**config.mk**
```make
export PLATFORM = asap7
export DESIGN_NAME = deadlock_block_aggregator
export DESIGN_NICKNAME = d
export VERILOG_FILES = /design/src/rtl/deadlock_block_aggregator.sv
export SDC_FILE = /design/constraint.sdc
export NUM_CORES = 1
export LEC_CHECK = 0
export BUFFER_PORTS_ARGS = -buffer_cell BUFx2_ASAP7_75t_R
export CAP_MARGIN = 20
export CORE_MARGIN = 0.75
export CORE_UTILIZATION = 55
export CORNER = BC
export DETAILED_ROUTE_END_ITERATION = 6
export GPL_TIMING_DRIVEN = 0
export PLACE_DENSITY = 0.78
export SYNTH_ARGS = -nofsm -noshare
export SYNTH_HDL_FRONTEND = slang
export SYNTH_SLANG_ARGS = --single-unit
```
**constraint.sdc**
```tcl
# times in ps, capacitances in fF
create_clock -name clock -period 280 [get_ports clock]
set_input_delay 28 -clock clock [delete_from_list [all_inputs] [get_ports clock]]
set_output_delay 28 -clock clock [all_outputs]
set_load 1 [all_outputs]
```
**src/rtl/deadlock_block_aggregator.sv**
```systemverilog
// ---------------------------------------------------------------------------
// deadlock_block_aggregator
//
// Collects the `block` outputs of NUM_MON deadlock monitors and a global
// progress strobe. A deadlock is declared only after THRESH consecutive
// cycles in which at least one monitor is blocking and nothing progressed.
// Diagnostics (first blocking monitor, accumulated blocking mask, timestamp
// of detection) are latched and held until clear or reset.
//
// Ports:
//   clock          in   clock
//   reset          in   synchronous, active-high reset
//   mon_block      in   [NUM_MON]  bit i = block output of monitor i
//   progress       in   any stream/ap handshake completed this cycle
//   clear          in   synchronous re-arm back to IDLE
//   deadlock       out  sticky deadlock flag
//   deadlock_pulse out  one-cycle strobe when deadlock rises
//   first_idx      out  [IDX_W]    lowest blocking index, first cycle of episode
//   blocked_mask   out  [NUM_MON]  OR of mon_block over the episode
//   detect_cycle   out  [CNT_W]    cycle stamp of the THRESH-th blocked cycle
//   state          out  [2]        0=IDLE 1=SUSPECT 2=DEADLOCK
// ---------------------------------------------------------------------------
module deadlock_block_aggregator #(
    parameter int NUM_MON = 4,
    parameter int THRESH  = 1000,
    parameter int CNT_W   = 32,
    parameter int IDX_W   = 2
) (
    input  logic               clock,
    input  logic               reset,
    input  logic [NUM_MON-1:0] mon_block,
    input  logic               progress,
    input  logic               clear,
    output logic               deadlock,
    output logic               deadlock_pulse,
    output logic [IDX_W-1:0]   first_idx,
    output logic [NUM_MON-1:0] blocked_mask,
    output logic [CNT_W-1:0]   detect_cycle,
    output logic [1:0]         state
);

    localparam int SC_W = $clog2(THRESH + 1);
    localparam logic [SC_W:0] THRESH_C = (SC_W + 1)'(THRESH);

    typedef enum logic [1:0] {
        ST_IDLE     = 2'd0,
        ST_SUSPECT  = 2'd1,
        ST_DEADLOCK = 2'd2
    } state_e;

    state_e             state_q, state_d;
    logic [SC_W-1:0]    stall_q, stall_d;
    logic [NUM_MON-1:0] mask_q, mask_d;
    logic [IDX_W-1:0]   first_q, first_d;
    logic [CNT_W-1:0]   det_q, det_d;
    logic               dl_q, dl_d;
    logic               pulse_q, pulse_d;
    logic [CNT_W-1:0]   cyc_q;

    logic               blocked_c;
    logic [SC_W:0]      stall_inc;
    logic               reach_thresh;
    logic               enter_dl;

    // Lowest set bit wins: scan from the top so the last hit is the lowest.
    function automatic logic [IDX_W-1:0] lowest_set(input logic [NUM_MON-1:0] v);
        logic [IDX_W-1:0] idx;
        idx = '0;
        for (int i = NUM_MON - 1; i >= 0; i--) begin
            if (v[i]) idx = IDX_W'(i);
        end
        return idx;
    endfunction

    // Progress in the same cycle as a block cancels it.
    assign blocked_c    = (|mon_block) & ~progress;
    // One bit wider than the counter so the compare never overflows.
    assign stall_inc    = {1'b0, stall_q} + (SC_W + 1)'(1);
    assign reach_thresh = (stall_inc >= THRESH_C);

    // State register and free-running timestamp
    always_ff @(posedge clock) begin
        if (reset) begin
            state_q <= ST_IDLE;
            cyc_q   <= '0;
        end else begin
            state_q <= state_d;
            cyc_q   <= cyc_q + CNT_W'(1);
        end
    end

    // Next-state logic
    always_comb begin
        state_d = state_q;
        if (clear) begin
            state_d = ST_IDLE;
        end else begin
            case (state_q)
                ST_IDLE: begin
                    if (blocked_c) state_d = (THRESH <= 1) ? ST_DEADLOCK : ST_SUSPECT;
                end
                ST_SUSPECT: begin
                    if (!blocked_c)       state_d = ST_IDLE;
                    else if (reach_thresh) state_d = ST_DEADLOCK;
                end
                ST_DEADLOCK: state_d = ST_DEADLOCK;
                default:     state_d = ST_IDLE;
            endcase
        end
    end

    assign enter_dl = (state_d == ST_DEADLOCK) && (state_q != ST_DEADLOCK);

    // Counter and diagnostic next values
    always_comb begin
        stall_d = stall_q;
        mask_d  = mask_q;
        first_d = first_q;
        det_d   = det_q;
        dl_d    = dl_q;
        pulse_d = 1'b0;
        if (clear) begin
            stall_d = '0;
            mask_d  = '0;
            first_d = '0;
            det_d   = '0;
            dl_d    = 1'b0;
        end else begin
            case (state_q)
                ST_IDLE: begin
                    if (blocked_c) begin
                        stall_d = SC_W'(1);
                        mask_d  = mon_block;
                        first_d = lowest_set(mon_block);
                    end
                end
                ST_SUSPECT: begin
                    if (blocked_c) begin
                        mask_d = mask_q | mon_block;
                        // stall_inc never exceeds THRESH here, so it fits.
                        stall_d = stall_inc[SC_W-1:0];
                    end else begin
                        stall_d = '0;
                        mask_d  = '0;
                        first_d = '0;
                    end
                end
                default: ;
            endcase
            if (enter_dl) begin
                dl_d    = 1'b1;
                pulse_d = 1'b1;
                det_d   = cyc_q;
            end
        end
    end

    // Diagnostic registers
    always_ff @(posedge clock) begin
        if (reset) begin
            stall_q <= '0;
            mask_q  <= '0;
            first_q <= '0;
            det_q   <= '0;
            dl_q    <= 1'b0;
            pulse_q <= 1'b0;
        end else begin
            stall_q <= stall_d;
            mask_q  <= mask_d;
            first_q <= first_d;
            det_q   <= det_d;
            dl_q    <= dl_d;
            pulse_q <= pulse_d;
        end
    end

    // Outputs straight from registers
    always_comb begin
        deadlock       = dl_q;
        deadlock_pulse = pulse_q;
        first_idx      = first_q;
        blocked_mask   = mask_q;
        detect_cycle   = det_q;
        state          = state_q;
    end

endmodule

```
**asap7_excerpts/config.mk**
```make
# Some lines of asap7/config.mk
# A value set with ?= is a default, which the design's own settings replace.
export DONT_USE_CELLS          = *x1p*_ASAP7* *xp*_ASAP7*
export DONT_USE_CELLS          += SDF* ICG*
export MIN_ROUTING_LAYER       ?= M2
export MIN_CLK_ROUTING_LAYER   ?= M4
export MAX_ROUTING_LAYER       ?= M7
```
**asap7_excerpts/tech.lef**
```lef
# Some lines of asap7/lef/asap7_tech_1x_201209.lef
LAYER M2
  TYPE ROUTING ;
  DIRECTION HORIZONTAL ;
  WIDTH 0.018 ;
  PITCH 0.045 0.036 ;
END M2
LAYER M3
  TYPE ROUTING ;
  DIRECTION VERTICAL ;
  PITCH 0.036 ;
  WIDTH 0.018 ;
END M3
LAYER M4
  TYPE ROUTING ;
  DIRECTION HORIZONTAL ;
  PITCH 0.048 ;
  WIDTH 0.024 ;
END M4
LAYER M5
  TYPE ROUTING ;
  DIRECTION VERTICAL ;
  PITCH 0.048 ;
  WIDTH 0.024 ;
END M5
LAYER M6
  TYPE ROUTING ;
  DIRECTION HORIZONTAL ;
  PITCH 0.064 ;
  WIDTH 0.032 ;
END M6
LAYER M7
  TYPE ROUTING ;
  DIRECTION VERTICAL ;
  PITCH 0.064 ;
  WIDTH 0.032 ;
  TYPE ROUTING ;
  DIRECTION VERTICAL ;
END M7
# Some lines of asap7/lef/asap7sc7p5t_28_R_1x_220121a.lef
SITE asap7sc7p5t
  CLASS CORE ;
  SIZE 0.054 BY 0.270 ;
END asap7sc7p5t
```
**asap7_excerpts/setRC.tcl**
```tcl
# Some lines of asap7/setRC.tcl
# Resistance in kohm and capacitance in fF, per um of wire. Final timing uses extracted values instead.
set_layer_rc -layer M2 -resistance 4.62311E-02 -capacitance 1.84542E-01
set_layer_rc -layer M3 -resistance 3.63251E-02 -capacitance 1.53955E-01
set_layer_rc -layer M4 -resistance 2.03083E-02 -capacitance 1.89434E-01
set_layer_rc -layer M5 -resistance 1.93005E-02 -capacitance 1.71593E-01
set_layer_rc -layer M6 -resistance 1.18619E-02 -capacitance 1.76146E-01
set_layer_rc -layer M7 -resistance 1.25311E-02 -capacitance 1.47030E-01
set_wire_rc -signal -resistance 3.23151E-02 -capacitance 1.73323E-01
set_wire_rc -clock -resistance 5.13971E-02 -capacitance 1.44549E-01
```
**asap7_excerpts/cells.lib**
```liberty
/* An excerpt, not the whole library; the values are those that the flow read. Cells: for some kinds
   of gate, the type with the most instances after synthesis of run 1. It also covers part of the
   worst setup path after synthesis of run 1. Some of that path's arcs have their delay table, with
   only the index points near the path's slews and loads. Units and nominal conditions, the same in
   each file, are given once. Everything else is left out. */
/* asap7/lib/NLDM/asap7sc7p5t_INVBUF_RVT_FF_nldm_220122.lib.gz */
library (asap7sc7p5t_INVBUF_RVT_FF_nldm_211120) {
  delay_model : table_lookup;
  capacitive_load_unit (1,ff);
  leakage_power_unit : "1pW";
  time_unit : "1ps";
  voltage_unit : "1V";
  nom_temperature : 0;
  nom_voltage : 0.77;
  operating_conditions (PVT_0P77V_0C) {
    process : 1;
    temperature : 0;
    voltage : 0.77;
  }
  lu_table_template (delay_template_7x7_x1) {
    variable_1 : input_net_transition;
    variable_2 : total_output_net_capacitance;
  }
  cell (BUFx6f_ASAP7_75t_R) {
    area : 0.1458;
    pin (Y) {
      direction : output;
      function : "A";
      timing () {
        related_pin : "A";
        timing_sense : positive_unate;
        timing_type : combinational;
        cell_fall (delay_template_7x7_x1) {
          index_1 ("10, 20");
          index_2 ("5.76, 11.52, 23.04");
          values ( \
            "14.9841, 17.745, 22.5971", \
            "18.0847, 20.795, 25.6444" \
          );
        }
      }
    }
    pin (A) {
      direction : input;
      capacitance : 1.33316;
    }
  }
  cell (INVx1_ASAP7_75t_R) {
    area : 0.04374;
    leakage_power () {
      value : 32.6162;
    }
    pin (Y) {
      direction : output;
      function : "!A";
    }
    pin (A) {
      direction : input;
      capacitance : 0.683716;
    }
  }
}
/* asap7/lib/NLDM/asap7sc7p5t_SIMPLE_RVT_FF_nldm_211120.lib.gz */
library (asap7sc7p5t_SIMPLE_RVT_FF_nldm_250407) {
  lu_table_template (delay_template_7x7) {
    variable_1 : input_net_transition;
    variable_2 : total_output_net_capacitance;
  }
  cell (AND2x2_ASAP7_75t_R) {
    area : 0.08748;
    pin (Y) {
      direction : output;
      function : "(A * B)";
      timing () {
        related_pin : "B";
        timing_sense : positive_unate;
        timing_type : combinational;
        cell_rise (delay_template_7x7) {
          index_1 ("5, 10");
          index_2 ("1.44, 2.88");
          values ( \
            "14.5526, 17.064", \
            "16.0074, 18.5079" \
          );
        }
      }
    }
    pin (A) {
      direction : input;
      capacitance : 0.565527;
    }
    pin (B) {
      direction : input;
      capacitance : 0.577011;
    }
  }
  cell (NAND2x1_ASAP7_75t_R) {
    area : 0.08748;
    cell_leakage_power : 73.0228;
    leakage_power () {
      value : 73.0228;
    }
    pin (Y) {
      direction : output;
      function : "(!A) + (!B)";
    }
    pin (A) {
      direction : input;
      capacitance : 1.07898;
    }
    pin (B) {
      direction : input;
      capacitance : 1.08055;
    }
  }
  cell (OR4x1_ASAP7_75t_R) {
    area : 0.10206;
    pin (Y) {
      direction : output;
      function : "(A) + (B) + (C) + (D)";
      timing () {
        related_pin : "B";
        timing_sense : positive_unate;
        timing_type : combinational;
        cell_fall (delay_template_7x7) {
          index_1 ("20, 40");
          index_2 ("0.72, 1.44, 2.88");
          values ( \
            "26.8262, 29.6945, 34.3977", \
            "30.6761, 33.656, 38.4304" \
          );
        }
      }
      timing () {
        related_pin : "D";
        timing_sense : positive_unate;
        timing_type : combinational;
        cell_fall (delay_template_7x7) {
          index_1 ("5, 10, 20, 40");
          index_2 ("1.44, 2.88");
          values ( \
            "28.3551, 33.0621", \
            "29.148, 33.85", \
            "30.6621, 35.3639", \
            "33.0999, 37.8695" \
          );
        }
      }
    }
    pin (A) {
      direction : input;
      capacitance : 0.65693;
    }
    pin (B) {
      direction : input;
      capacitance : 0.613645;
    }
    pin (C) {
      direction : input;
      capacitance : 0.612334;
    }
    pin (D) {
      direction : input;
      capacitance : 0.630443;
    }
  }
  cell (OR5x1_ASAP7_75t_R) {
    area : 0.11664;
    pin (Y) {
      direction : output;
      function : "(A) + (B) + (C) + (D) + (E)";
      timing () {
        related_pin : "A";
        timing_sense : positive_unate;
        timing_type : combinational;
        cell_fall (delay_template_7x7) {
          index_1 ("20, 40");
          index_2 ("2.88, 5.76");
          values ( \
            "36.6507, 45.1517", \
            "41.723, 50.2192" \
          );
        }
      }
    }
    pin (A) {
      direction : input;
      capacitance : 0.56734;
    }
    pin (B) {
      direction : input;
      capacitance : 0.522478;
    }
    pin (C) {
      direction : input;
      capacitance : 0.520474;
    }
    pin (D) {
      direction : input;
      capacitance : 0.52088;
    }
    pin (E) {
      direction : input;
      capacitance : 0.561649;
    }
  }
  cell (XOR2x2_ASAP7_75t_R) {
    area : 0.16038;
    pin (Y) {
      direction : output;
      function : "(A * !B) + (!A * B)";
      timing () {
        related_pin : "B";
        timing_sense : non_unate;
        timing_type : combinational;
        cell_rise (delay_template_7x7) {
          index_1 ("10, 20");
          index_2 ("1.44, 2.88");
          values ( \
            "25.3921, 28.0178", \
            "28.3523, 30.9757" \
          );
        }
      }
    }
    pin (A) {
      direction : input;
      capacitance : 0.995826;
    }
    pin (B) {
      direction : input;
      capacitance : 1.08174;
    }
  }
}
/* asap7/lib/NLDM/asap7sc7p5t_SEQ_RVT_FF_nldm_220123.lib */
library (asap7sc7p5t_SEQ_RVT_FF_nldm_220123) {
  lu_table_template (delay_template_7x7) {
    variable_1 : input_net_transition;
    variable_2 : total_output_net_capacitance;
  }
  cell (DFFHQNx1_ASAP7_75t_R) {
    area : 0.2916;
    leakage_power () {
      value : 150.698;
    }
    pin (QN) {
      direction : output;
      function : "IQN";
      timing () {
        related_pin : "CLK";
        timing_sense : non_unate;
        timing_type : rising_edge;
        cell_fall (delay_template_7x7) {
          index_1 ("5, 10, 20");
          index_2 ("2.88, 5.76, 11.52");
          values ( \
            "41.5655, 50.4255, 65.2031", \
            "43.095, 51.954, 66.7169", \
            "45.8049, 54.6668, 69.46" \
          );
        }
      }
    }
    pin (CLK) {
      direction : input;
      capacitance : 0.52201;
    }
    pin (D) {
      direction : input;
      capacitance : 0.62135;
    }
    ff (IQN,IQNN) {
      clocked_on : "CLK";
      next_state : "!D";
    }
  }
}
```
---- The excerpt's cells in the synthesized netlist of run 1 ----
instances and area
  cell type         number  total area (um^2)
  DFFHQNx1          84      24.494
  INVx1             53      2.318
  NAND2x1           45      3.937
  AND2x2            17      1.487
  OR4x1             11      1.123
  XOR2x2            6       0.962
  OR5x1             3       0.350
  BUFx6f            1       0.146
  other types (19)  169     17.248
  total             389     52.065

---- Slew, load and delay along the worst setup path after synthesis of run 1 ----
No wires, ideal clock.
start of the path
  path kind ............................... flip-flop to flip-flop
  launch clock arrival .................... 0.0 ps
arc by arc
  cell type  pins       transitions   slew at the input (ps)  load capacitance (fF)  arc delay (ps)  arrival at the output (ps)
  DFFHQNx1   CLK -> QN  rise -> fall  0.0                     5.04                   46.7            46.7
  OR5x1      A -> Y     fall -> fall  34.8                    4.55                   45.4            92.0
  OR4x1      B -> Y     fall -> fall  30.8                    1.97                   33.6            125.6
  OR4x1      D -> Y     fall -> fall  16.6                    2.02                   32.1            157.7
  BUFx6f     A -> Y     fall -> fall  16.7                    11.34                  19.7            177.4
  XOR2x2     B -> Y     fall -> rise  13.2                    0.58                   24.8            202.1
  AND2x2     B -> Y     rise -> rise  6.8                     0.62                   13.7            215.8
at the end point
  arrival ................................. 215.8 ps
  required time ........................... 265.0 ps
  slack ................................... 49.2 ps

==> impl_metrics.py, run 1 <==
metrics = {
    "timing": {
        "rsz0062_at_grt": "false",
        "holdWs_ps": 1.85,
        "timing.final.crit_share_pct": 86.6,
        "finalHoldViolCount": 0,
        "tightestPinTransition_ps": 43.0,
        "fin_crit_ps": 243,
        "skew_ps": 4.72,
        "final_max_slew_viol_count": 0,
        "max_slew_margin_pct": 86.6,
        "setup_viol": 0,
        "tns_ps": 0,
        "fmax_mhz": 4120,
    },
    "floorplan": {
        "core-area_um2": 91.9,
        "rows": 35,
        "num_io_pins": 50,
        "fp.dieW_um": 11.2,
        "dieArea_um2": 126,
        "fp.dieH_um": 11.2,
        "start_util_pct": 56.7,
    },
    "setup_path": {
        "cp_slowest_stage_delay_ps": 55,
        "cpMaxStageDelayCell": "DFFHQNx1",
        "crit_chain": "OR5x1, OR4x1, OR4x1, BUFx6f, XOR2x2, AND2x2",
        "crit_arrival_ps": 282,
        "path_delay_family": "simple AND/OR/NAND/NOR gates",
        "worst-path-buf-inv": 1,
        "required_ps": 319,
        "critPathKind": "reg2reg",
        "path_max_fanout": 10,
        "start_kind": "register",
        "cp-end-kind": "register",
        "cpMostUsedCell": "OR4x1",
    },
    "power_and_ir_drop": {
        "leakagePower_nw": 39.2,
        "power_per_cell_area_mw_per_mm2": 13600,
        "irDropWorstVdd_v": 0.00476,
    },
    "finish": {
        "drive_gt1_share_pct": 37.1,
        "final_area_um2": 59.8,
        "fillers": 467,
        "multiInputGateArea_um2": 23.6,
        "diodes": 0,
        "final_common_cell": "DFFHQNx1",
        "area_growth_pct": 14.9,
        "seq_area_um2": 24.5,
        "final_util_pct": 65.1,
        "mostFrequentLayoutCells": "84 x DFFHQNx1, 78 x BUFx2, 53 x INVx1, 45 x NAND2x1, 44 x OA211x2",
        "fin_nets": 459,
    },
    "detailed_routing": {
        "drtPass1Iterations": 4,
        "post_drt_wl_per_cell_um": 1.65,
        "wl_um": 867,
        "drtIter0Drc": 89,
        "dr_total_vias": 3548,
        "drcViolationCount": 0,
        "drtAntennaViolNets": 0,
        "viasPerCell": 6.76,
    },
    "synthesis": {
        "syn_area_um2": 52.1,
        "syn_inst": 389,
        "synth_cell_types": 27,
        "yosysSeqAreaShare_pct": 47.0,
        "ys.flop_type": "DFFHQNx1",
        "synth_area_per_cell_um2": 0.134,
        "syn_nets": 397,
        "ys_ff_latch": 84,
        "yosys_warnings": 1,
        "async_reset_ff_share_pct": 0,
    },
    "cts": {
        "cts_root_buf": "BUFx2",
        "clkTransAtPathRegs_ps": 30,
        "clk_latency_ps": 48,
        "postCtsSetupRepairBufs": 0,
        "cts_made_buffers": 9,
        "clock_sinks": 84,
        "cts_buffer_depth": 2,
        "cts_tree": "done",
        "htreeDepth": 3,
    },
    "grt": {
        "overflow": 0,
        "grt_use_total_pct": 8.93,
        "grt_pass1_vias": 3417,
        "grt_pass1_wl_mm": 1.48,
        "grt_start_max_net_pins": 14,
    },
    "job": {
        "maxCapViolations": 0,
    },
    "run_status": {
        "outcome": "finished clean",
    },
    "placed_design": {
        "dpl-instance-area_um2": 57.7,
        "routabilityCongestion": 0.532,
        "dp_hpwl_um": 628,
        "port_buffers": 49,
    },
    "hold_path": {
        "hold_path_class": "in2reg",
    },
}
[registers in the layout (all words and copies together) (netlist names)]
| register | cells |
|---|---|
| state | 2 |
| detect_cycle | 32 |
| deadlock | 1 |
| deadlock_pulse | 1 |
| stall_q | 10 |
| first_idx | 2 |
| blocked_mask | 4 |
| cyc_q | 32 |
[what timing repair did]
action | 4_1_cts | 5_1_grt
hold endpoints to repair | 0 | 1
resized for setup | 0 | 0
hold buffers | 0 | 2
[cell type report]
class | count | share of cell area, %
plain buffers | 21 | 2.73
clock buffers | 14 | 3.19
clock inverters | 1 | 0.122
inverters | 53 | 3.88
multi-input cells | 231 | 39.5
flip-flops and latches | 84 | 41.0
well taps | 70 | 3.41
repair buffers | 51 | 6.22
[stage by stage]
| stage | total power [mW] | instances | setup slack, ps |
|---|---|---|---|
| finish | 0.816 | 525 | 37.5 |
| global route | 0.833 | 525 | 30.9 |
| CTS | 0.818 | 523 | 37.4 |
| detailed placement | 0.507 | 508 | 38.3 |
| global placement | 0.506 | 508 | 39.5 |
| floorplan | 0.498 | 389 | 49.2 |
[Yosys cell counts (3+ instances only)]
library cell | number | area (um^2)
DFFHQNx1 | 84 | 24.5
INVx1 | 53 | 2.32
NAND2x1 | 45 | 3.94
OA211x2 | 44 | 5.13
AND3x1 | 21 | 1.84
OR3x1 | 20 | 1.75
OAI21x1 | 19 | 2.22
BUFx2 | 18 | 1.31
AND2x2 | 17 | 1.49
OR2x2 | 11 | 0.962
OR4x1 | 11 | 1.12
AO21x1 | 10 | 0.875
AO32x1 | 7 | 0.816
XOR2x2 | 6 | 0.962
AND4x1 | 3 | 0.306
OA21x2 | 3 | 0.306
OR5x1 | 3 | 0.350
[power breakdown]
group          internal (mW)  leakage, nW  switching (mW)
clock network          0.173         1.67           0.154
registers              0.452         13.8         0.00298
logic                 0.0149         23.7          0.0187
[path summary, 6_finish.rpt]
path	startpoint	slack, ps	cells past startpoint	end
setup / recovery	cyc_q[0]$_SDFF_PP0_	37	6	cyc_q[22]$_SDFF_PP0_
hold / removal	reset	2	3	stall_q[3]$_SDFFE_PP0P_
setup reg to reg	cyc_q[0]$_SDFF_PP0_	37	6	cyc_q[22]$_SDFF_PP0_
hold reg to reg	deadlock$_SDFFE_PP0P_	47	2	deadlock$_SDFFE_PP0P_
[worst min-delay path, cell delays in order]
cell and delay [ps]:
BUFx2 12, OR2x2 16, AOI211x1 7
[per-layer routing]
metal | global-route usage, % | routed length, um | vias up
M1 | - | - | 1455
M2 | 20.6 | 350 | 1882
M3 | 17.5 | 421 | 177
M4 | 2.46 | 68 | 34
M5 | 2.95 | 27 | 0
M6 | 0 | 0 | 0
M7 | 0 | 0 | -
[cell families after synthesis]
kind of cell / after synthesis / share of synthesized area, %
flops: 84 / 47.0
simple gates: 136 / 23.7
buf+inv: 74 / 7.59
compound gates: 89 / 19.8
xor+xnor: 6 / 1.85
(Power assumes the default switching activity.)
==> run 2, diff against run 1 <==
Settings changed: CELL_PAD_IN_SITES_DETAIL_PLACEMENT set to 1, CELL_PAD_IN_SITES_GLOBAL_PLACEMENT set to 1, CORE_UTILIZATION 55 to 46, MAX_ROUTING_LAYER set to M5, PLACE_DENSITY 0.78 to unset, PLACE_DENSITY_LB_ADDON set to 0.1, RECOVER_POWER set to 25.
==> run 2 against run 1 <==
Compared with the run above:
- cell count grew 1.5%
- total power shrank 7.4%
- die area grew 17%
- register-to-register slack is essentially flat
- via count grew 0.34%
- count of clock-buffer cells in the layout grew 1
- utilization shrank 12 points
- critical path depth is the same
- non-clock buffer count is the same
- largest cell class unchanged
- highest routed layer unchanged
==> impl_metrics.py, run 2 (synthesis gave the netlist of run 1 again) <==
metrics = {
    "cts": {
        "cts_resized": 0,
        "cts_buffer_depth": 2,
        "htreeDepth": 3,
        "clock_sinks": 84,
        "cts_tree": "done",
        "clkTransAtPathRegs_ps": 28,
        "cts_made_buffers": 9,
        "clk_latency_ps": 48,
        "postCtsHoldBufs": 0,
        "postCtsSetupRepairBufs": 0,
        "cts_root_buf": "BUFx2",
    },
    "detailed_routing": {
        "dr_total_vias": 3560,
        "drtIter0Drc": 106,
        "wl_um": 949,
        "post_drt_wl_per_cell_um": 1.78,
        "drcViolationCount": 0,
        "viasPerCell": 6.68,
        "drtPass1Iterations": 3,
        "drtAntennaViolNets": 0,
    },
    "floorplan": {
        "num_io_pins": 50,
        "fp.dieH_um": 12.1,
        "start_util_pct": 46.7,
        "dieArea_um2": 147,
        "core-area_um2": 111,
        "fp.dieW_um": 12.1,
        "rows": 39,
    },
    "setup_path": {
        "critPathKind": "reg2reg",
        "crit_chain": "OR5x1, OR4x1, OR4x1, BUFx6f, XOR2x2, AND2x2",
        "path_max_fanout": 10,
        "start_kind": "register",
        "crit_start": "cyc_q[0]$_SDFF_PP0_",
        "cpMostUsedCell": "OR4x1",
        "crit_arrival_ps": 284,
        "r2r-start": "cyc_q[0]$_SDFF_PP0_",
        "path_delay_family": "simple AND/OR/NAND/NOR gates",
        "cp-end-kind": "register",
        "cp_slowest_stage_delay_ps": 55,
        "worst-path-buf-inv": 1,
        "required_ps": 320,
        "cpMaxStageDelayCell": "DFFHQNx1",
    },
    "power_and_ir_drop": {
        "power_per_cell_area_mw_per_mm2": 12700,
        "irDropWorstVdd_v": 0.00418,
        "leakagePower_nw": 38.7,
    },
    "timing": {
        "fin_crit_ps": 243,
        "fmax_mhz": 4110,
        "rsz0062_at_grt": "false",
        "max_slew_margin_pct": 85.9,
        "tightestPinTransition_ps": 45.1,
        "timing.final.crit_share_pct": 86.9,
        "setup_viol": 0,
        "tns_ps": 0,
        "skew_ps": 3.20,
        "finalHoldViolCount": 0,
        "final_max_slew_viol_count": 0,
    },
    "finish": {
        "area_growth_pct": 14.4,
        "drive_gt1_share_pct": 37.1,
        "final_common_cell": "DFFHQNx1",
        "multiInputGateArea_um2": 23.6,
        "final_util_pct": 53.4,
        "fin_nets": 459,
        "fillers": 777,
        "seq_area_um2": 24.5,
        "diodes": 0,
        "mostFrequentLayoutCells": "84 x DFFHQNx1, 80 x BUFx2, 53 x INVx1, 45 x NAND2x1, 44 x OA211x2",
    },
    "placed_design": {
        "routabilityCongestion": 0.579,
        "dp_hpwl_um": 691,
        "port_buffers": 49,
    },
    "grt": {
        "grt_use_total_pct": 10.6,
        "overflow": 0,
        "grt_pass1_wl_mm": 1.59,
        "grt_pass1_vias": 3555,
        "grt_start_max_net_pins": 13,
    },
    "hold_path": {
        "hold_start": "reset",
        "hold_path_class": "in2reg",
    },
    "run_status": {
        "outcome": "finished clean",
    },
    "job": {
        "maxCapViolations": 0,
    },
}
==> run 2: cell types whose count changed in the layout (fill, tap and decap cells not counted) <==
cell    change
BUFx2       +2
BUFx12      -1
BUFx24      -1
BUFx4f      +1
INVx3       -1
==> run 2: routing by layer <==
metal / up-vias / track usage, % / wire (um)
M6: 0 / - / 0
M2: 1946 / 19.4 / 434
M1: 1455 / - / -
M3: 125 / 15.5 / 433
M5: 0 / 3.12 / 29
M4: 34 / 1.94 / 52
M7: - / - / 0
==> run 2: where the power goes <==
part | total, mW | internal [mW] | leakage [nW] | switching [mW]
logic | 0.0339 | 0.0149 | 23.7 | 0.0189
registers | 0.455 | 0.452 | 13.8 | 0.00298
clock network | 0.266 | 0.117 | 1.11 | 0.149
total | 0.756 | 0.584 | 38.7 | 0.171
==> run 2: final timing paths <==
check,slack (ps),cells past startpoint,to
hold reg to reg,48,2,deadlock$_SDFFE_PP0P_
hold / removal,3,3,stall_q[3]$_SDFFE_PP0P_
setup / recovery,37,6,cyc_q[22]$_SDFF_PP0_
setup reg to reg,37,6,cyc_q[22]$_SDFF_PP0_
==> run 2: worst reg2reg max path, stage delays in order, from the launching register on <==
cell and delay (ps):
DFFHQNx1 55, OR5x1 48, OR4x1 38, OR4x1 34, BUFx6f 19, XOR2x2 28
AND2x2 14
==> run 2: area by class of cell <==
cell class              count  share of cell area (%)
inverters                  53                    3.89
plain buffers              21                    2.74
clock buffers              15                    2.52
multi-input cells         231                    39.7
flip-flops and latches     84                    41.1
well taps                  78                    3.82
repair buffers             51                    6.24
==> run 2: through the flow <==
stage	power [mW]	instance area, um^2	instances	worst slack [ps]	hold WS (ps)
after global routing	0.773	59.6	533	29.0	0.756
after CTS	0.759	59.4	531	36.3	0.0292
after global placement	0.507	57.9	516	36.4	46.4
after detailed placement	0.507	57.9	516	34.9	46.5
after floorplan	0.498	52.1	389	49.2	37.7
final	0.756	59.6	533	36.7	2.60
==> run 3, diff against run 2 <==
Settings changed: PLACE_DENSITY set to 0.91, PLACE_DENSITY_LB_ADDON 0.1 to unset.
==> run 3 against run 2 <==
Compared with the run above:
- clock skew rose by 2.0 ps
- sequential power barely moved
- total power rose by 4.1%
- critical endpoint unchanged
- wire length fell by 1.9%
- sequential share of layout area fell by 0.21 points
- setup slack got worse by 0.20 ps
- first-iteration DRC count fell by 24%
- non-clock buffer count rose by 1
- worst hold slack improved by 4.8 ps
- via count fell by 0.48%
- register-to-register slack barely moved
- clock power rose by 12%
==> impl_metrics.py, run 3 (synthesis gave the netlist of run 1 again) <==
metrics = {
    "setup_path": {
        "start_kind": "register",
        "crit_chain": "OR5x1, OR4x1, OR4x1, BUFx6f, XOR2x2, AND2x2",
        "cpMostUsedCell": "OR4x1",
        "crit_arrival_ps": 284,
        "required_ps": 320,
        "path_max_fanout": 10,
        "path_delay_family": "simple AND/OR/NAND/NOR gates",
        "cp_slowest_stage_delay_ps": 53,
        "critPathKind": "reg2reg",
        "worst-path-buf-inv": 1,
        "cpMaxStageDelayCell": "DFFHQNx1",
        "cp-end-kind": "register",
    },
    "placed_design": {
        "dp.cells": 516,
        "routabilityCongestion": 0.565,
        "place_ws_ps": 37.1,
        "port_buffers": 49,
        "dp_hpwl_um": 692,
        "dpl-instance-area_um2": 57.9,
    },
    "floorplan": {
        "num_io_pins": 50,
        "core-area_um2": 111,
        "fp.dieH_um": 12.1,
        "fp.dieW_um": 12.1,
        "dieArea_um2": 147,
        "rows": 39,
        "start_util_pct": 46.7,
    },
    "power_and_ir_drop": {
        "p_sw_share_pct": 22.3,
        "irDropWorstVdd_v": 0.00527,
        "power_frac_clock_pct": 37.8,
        "power_per_cell_area_mw_per_mm2": 13100,
        "p_sw_mw": 0.176,
        "leakagePower_nw": 39.0,
        "combPwrFrac_pct": 4.4,
        "finalPower_mw": 0.787,
        "p_int_mw": 0.611,
        "pwr-share-seq_pct": 57.9,
    },
    "timing": {
        "finalHoldViolCount": 0,
        "rsz0062_at_grt": "false",
        "skew_ps": 5.19,
        "timing.final.crit_share_pct": 87.0,
        "fin_crit_ps": 244,
        "worst_slack_ps": 36.5,
        "tightestPinTransition_ps": 44.5,
        "max_slew_margin_pct": 86.1,
        "fmax_mhz": 4110,
        "tns_ps": 0,
        "setup_viol": 0,
        "final_max_slew_viol_count": 0,
        "holdWs_ps": 7.36,
    },
    "finish": {
        "final_util_pct": 53.7,
        "area_growth_pct": 15.0,
        "seq_area_um2": 24.5,
        "final-instance-count-excl-fill": 534,
        "final_area_um2": 59.9,
        "diodes": 0,
        "mostFrequentLayoutCells": "84 x DFFHQNx1, 79 x BUFx2, 53 x INVx1, 45 x NAND2x1, 44 x OA211x2",
        "fin_nets": 460,
        "fillers": 762,
        "multiInputGateArea_um2": 23.6,
        "final_common_cell": "DFFHQNx1",
        "drive_gt1_share_pct": 37.3,
    },
    "grt": {
        "grt_start_max_net_pins": 14,
        "overflow": 0,
        "grt_pass1_vias": 3608,
        "grt_pass1_wl_mm": 1.59,
        "grt_use_total_pct": 10.6,
    },
    "run_status": {
        "outcome": "finished clean",
    },
    "cts": {
        "cts_buffer_depth": 2,
        "clkTransAtPathRegs_ps": 28,
        "cts_tree": "done",
        "clk_latency_ps": 50,
        "cts_resized": 0,
        "cts_root_buf": "BUFx2",
        "htreeDepth": 3,
        "cts_made_buffers": 9,
        "postCtsSetupRepairBufs": 0,
        "postCtsHoldBufs": 3,
        "clock_sinks": 84,
    },
    "hold_path": {
        "hold_path_class": "in2reg",
    },
    "detailed_routing": {
        "post_drt_wl_per_cell_um": 1.74,
        "dr_total_vias": 3543,
        "drcViolationCount": 0,
        "drtAntennaViolNets": 0,
        "drtIter0Drc": 81,
        "drtPass1Iterations": 3,
        "wl_um": 931,
        "viasPerCell": 6.63,
    },
    "job": {
        "maxCapViolations": 0,
    },
}
[run 3: cell types whose count changed in the layout (fill, tap and decap cells not counted), sizes merged]
cell,delta
BUF,-1
INV,+2
[run 3: area by class of cell]
class / instances / area share [%]
plain buffers: 21 / 2.73
repair buffers: 52 / 6.33
flip-flops and latches: 84 / 40.9
clock buffers: 13 / 2.65
multi-input cells: 231 / 39.5
well taps: 78 / 3.80
clock inverters: 2 / 0.244
inverters: 53 / 3.87
[run 3: path summary, 6_finish.rpt]
check | slack [ps] | startpoint | cells past startpoint | to
worst max-delay path | 36 | cyc_q[3]$_SDFF_PP0_ | 6 | cyc_q[22]$_SDFF_PP0_
worst min-delay path | 7 | mon_block[0] | 3 | blocked_mask[0]$_SDFFE_PP0P_
worst max register to register | 36 | cyc_q[3]$_SDFF_PP0_ | 6 | cyc_q[22]$_SDFF_PP0_
worst min register to register | 48 | deadlock$_SDFFE_PP0P_ | 2 | deadlock$_SDFFE_PP0P_
[run 3: tightest hold or removal path, stage by stage]
cell    delay [ps]
BUFx2           12
AO32x1          16
AND2x2          13
[run 3: power groups by stage]
| stage | clock network, mW | logic [mW] | registers, mW |
|---|---|---|---|
| finish | 0.297 | 0.0342 | 0.455 |
| global route | 0.315 | 0.0362 | 0.456 |
| CTS | 0.300 | 0.0345 | 0.455 |
| detailed placement | 0 | 0.0334 | 0.474 |
| floorplan | 0 | 0.0252 | 0.473 |
| global placement | 0 | 0.0328 | 0.474 |
[run 3: metal layers]
layer	wire length, um	up-vias	global-route usage [%]
M3	447	145	16.1
M5	28	0	3.04
M1	-	1457	-
M7	0	-	-
M4	60	35	2.53
M6	0	0	-
M2	395	1906	18.3
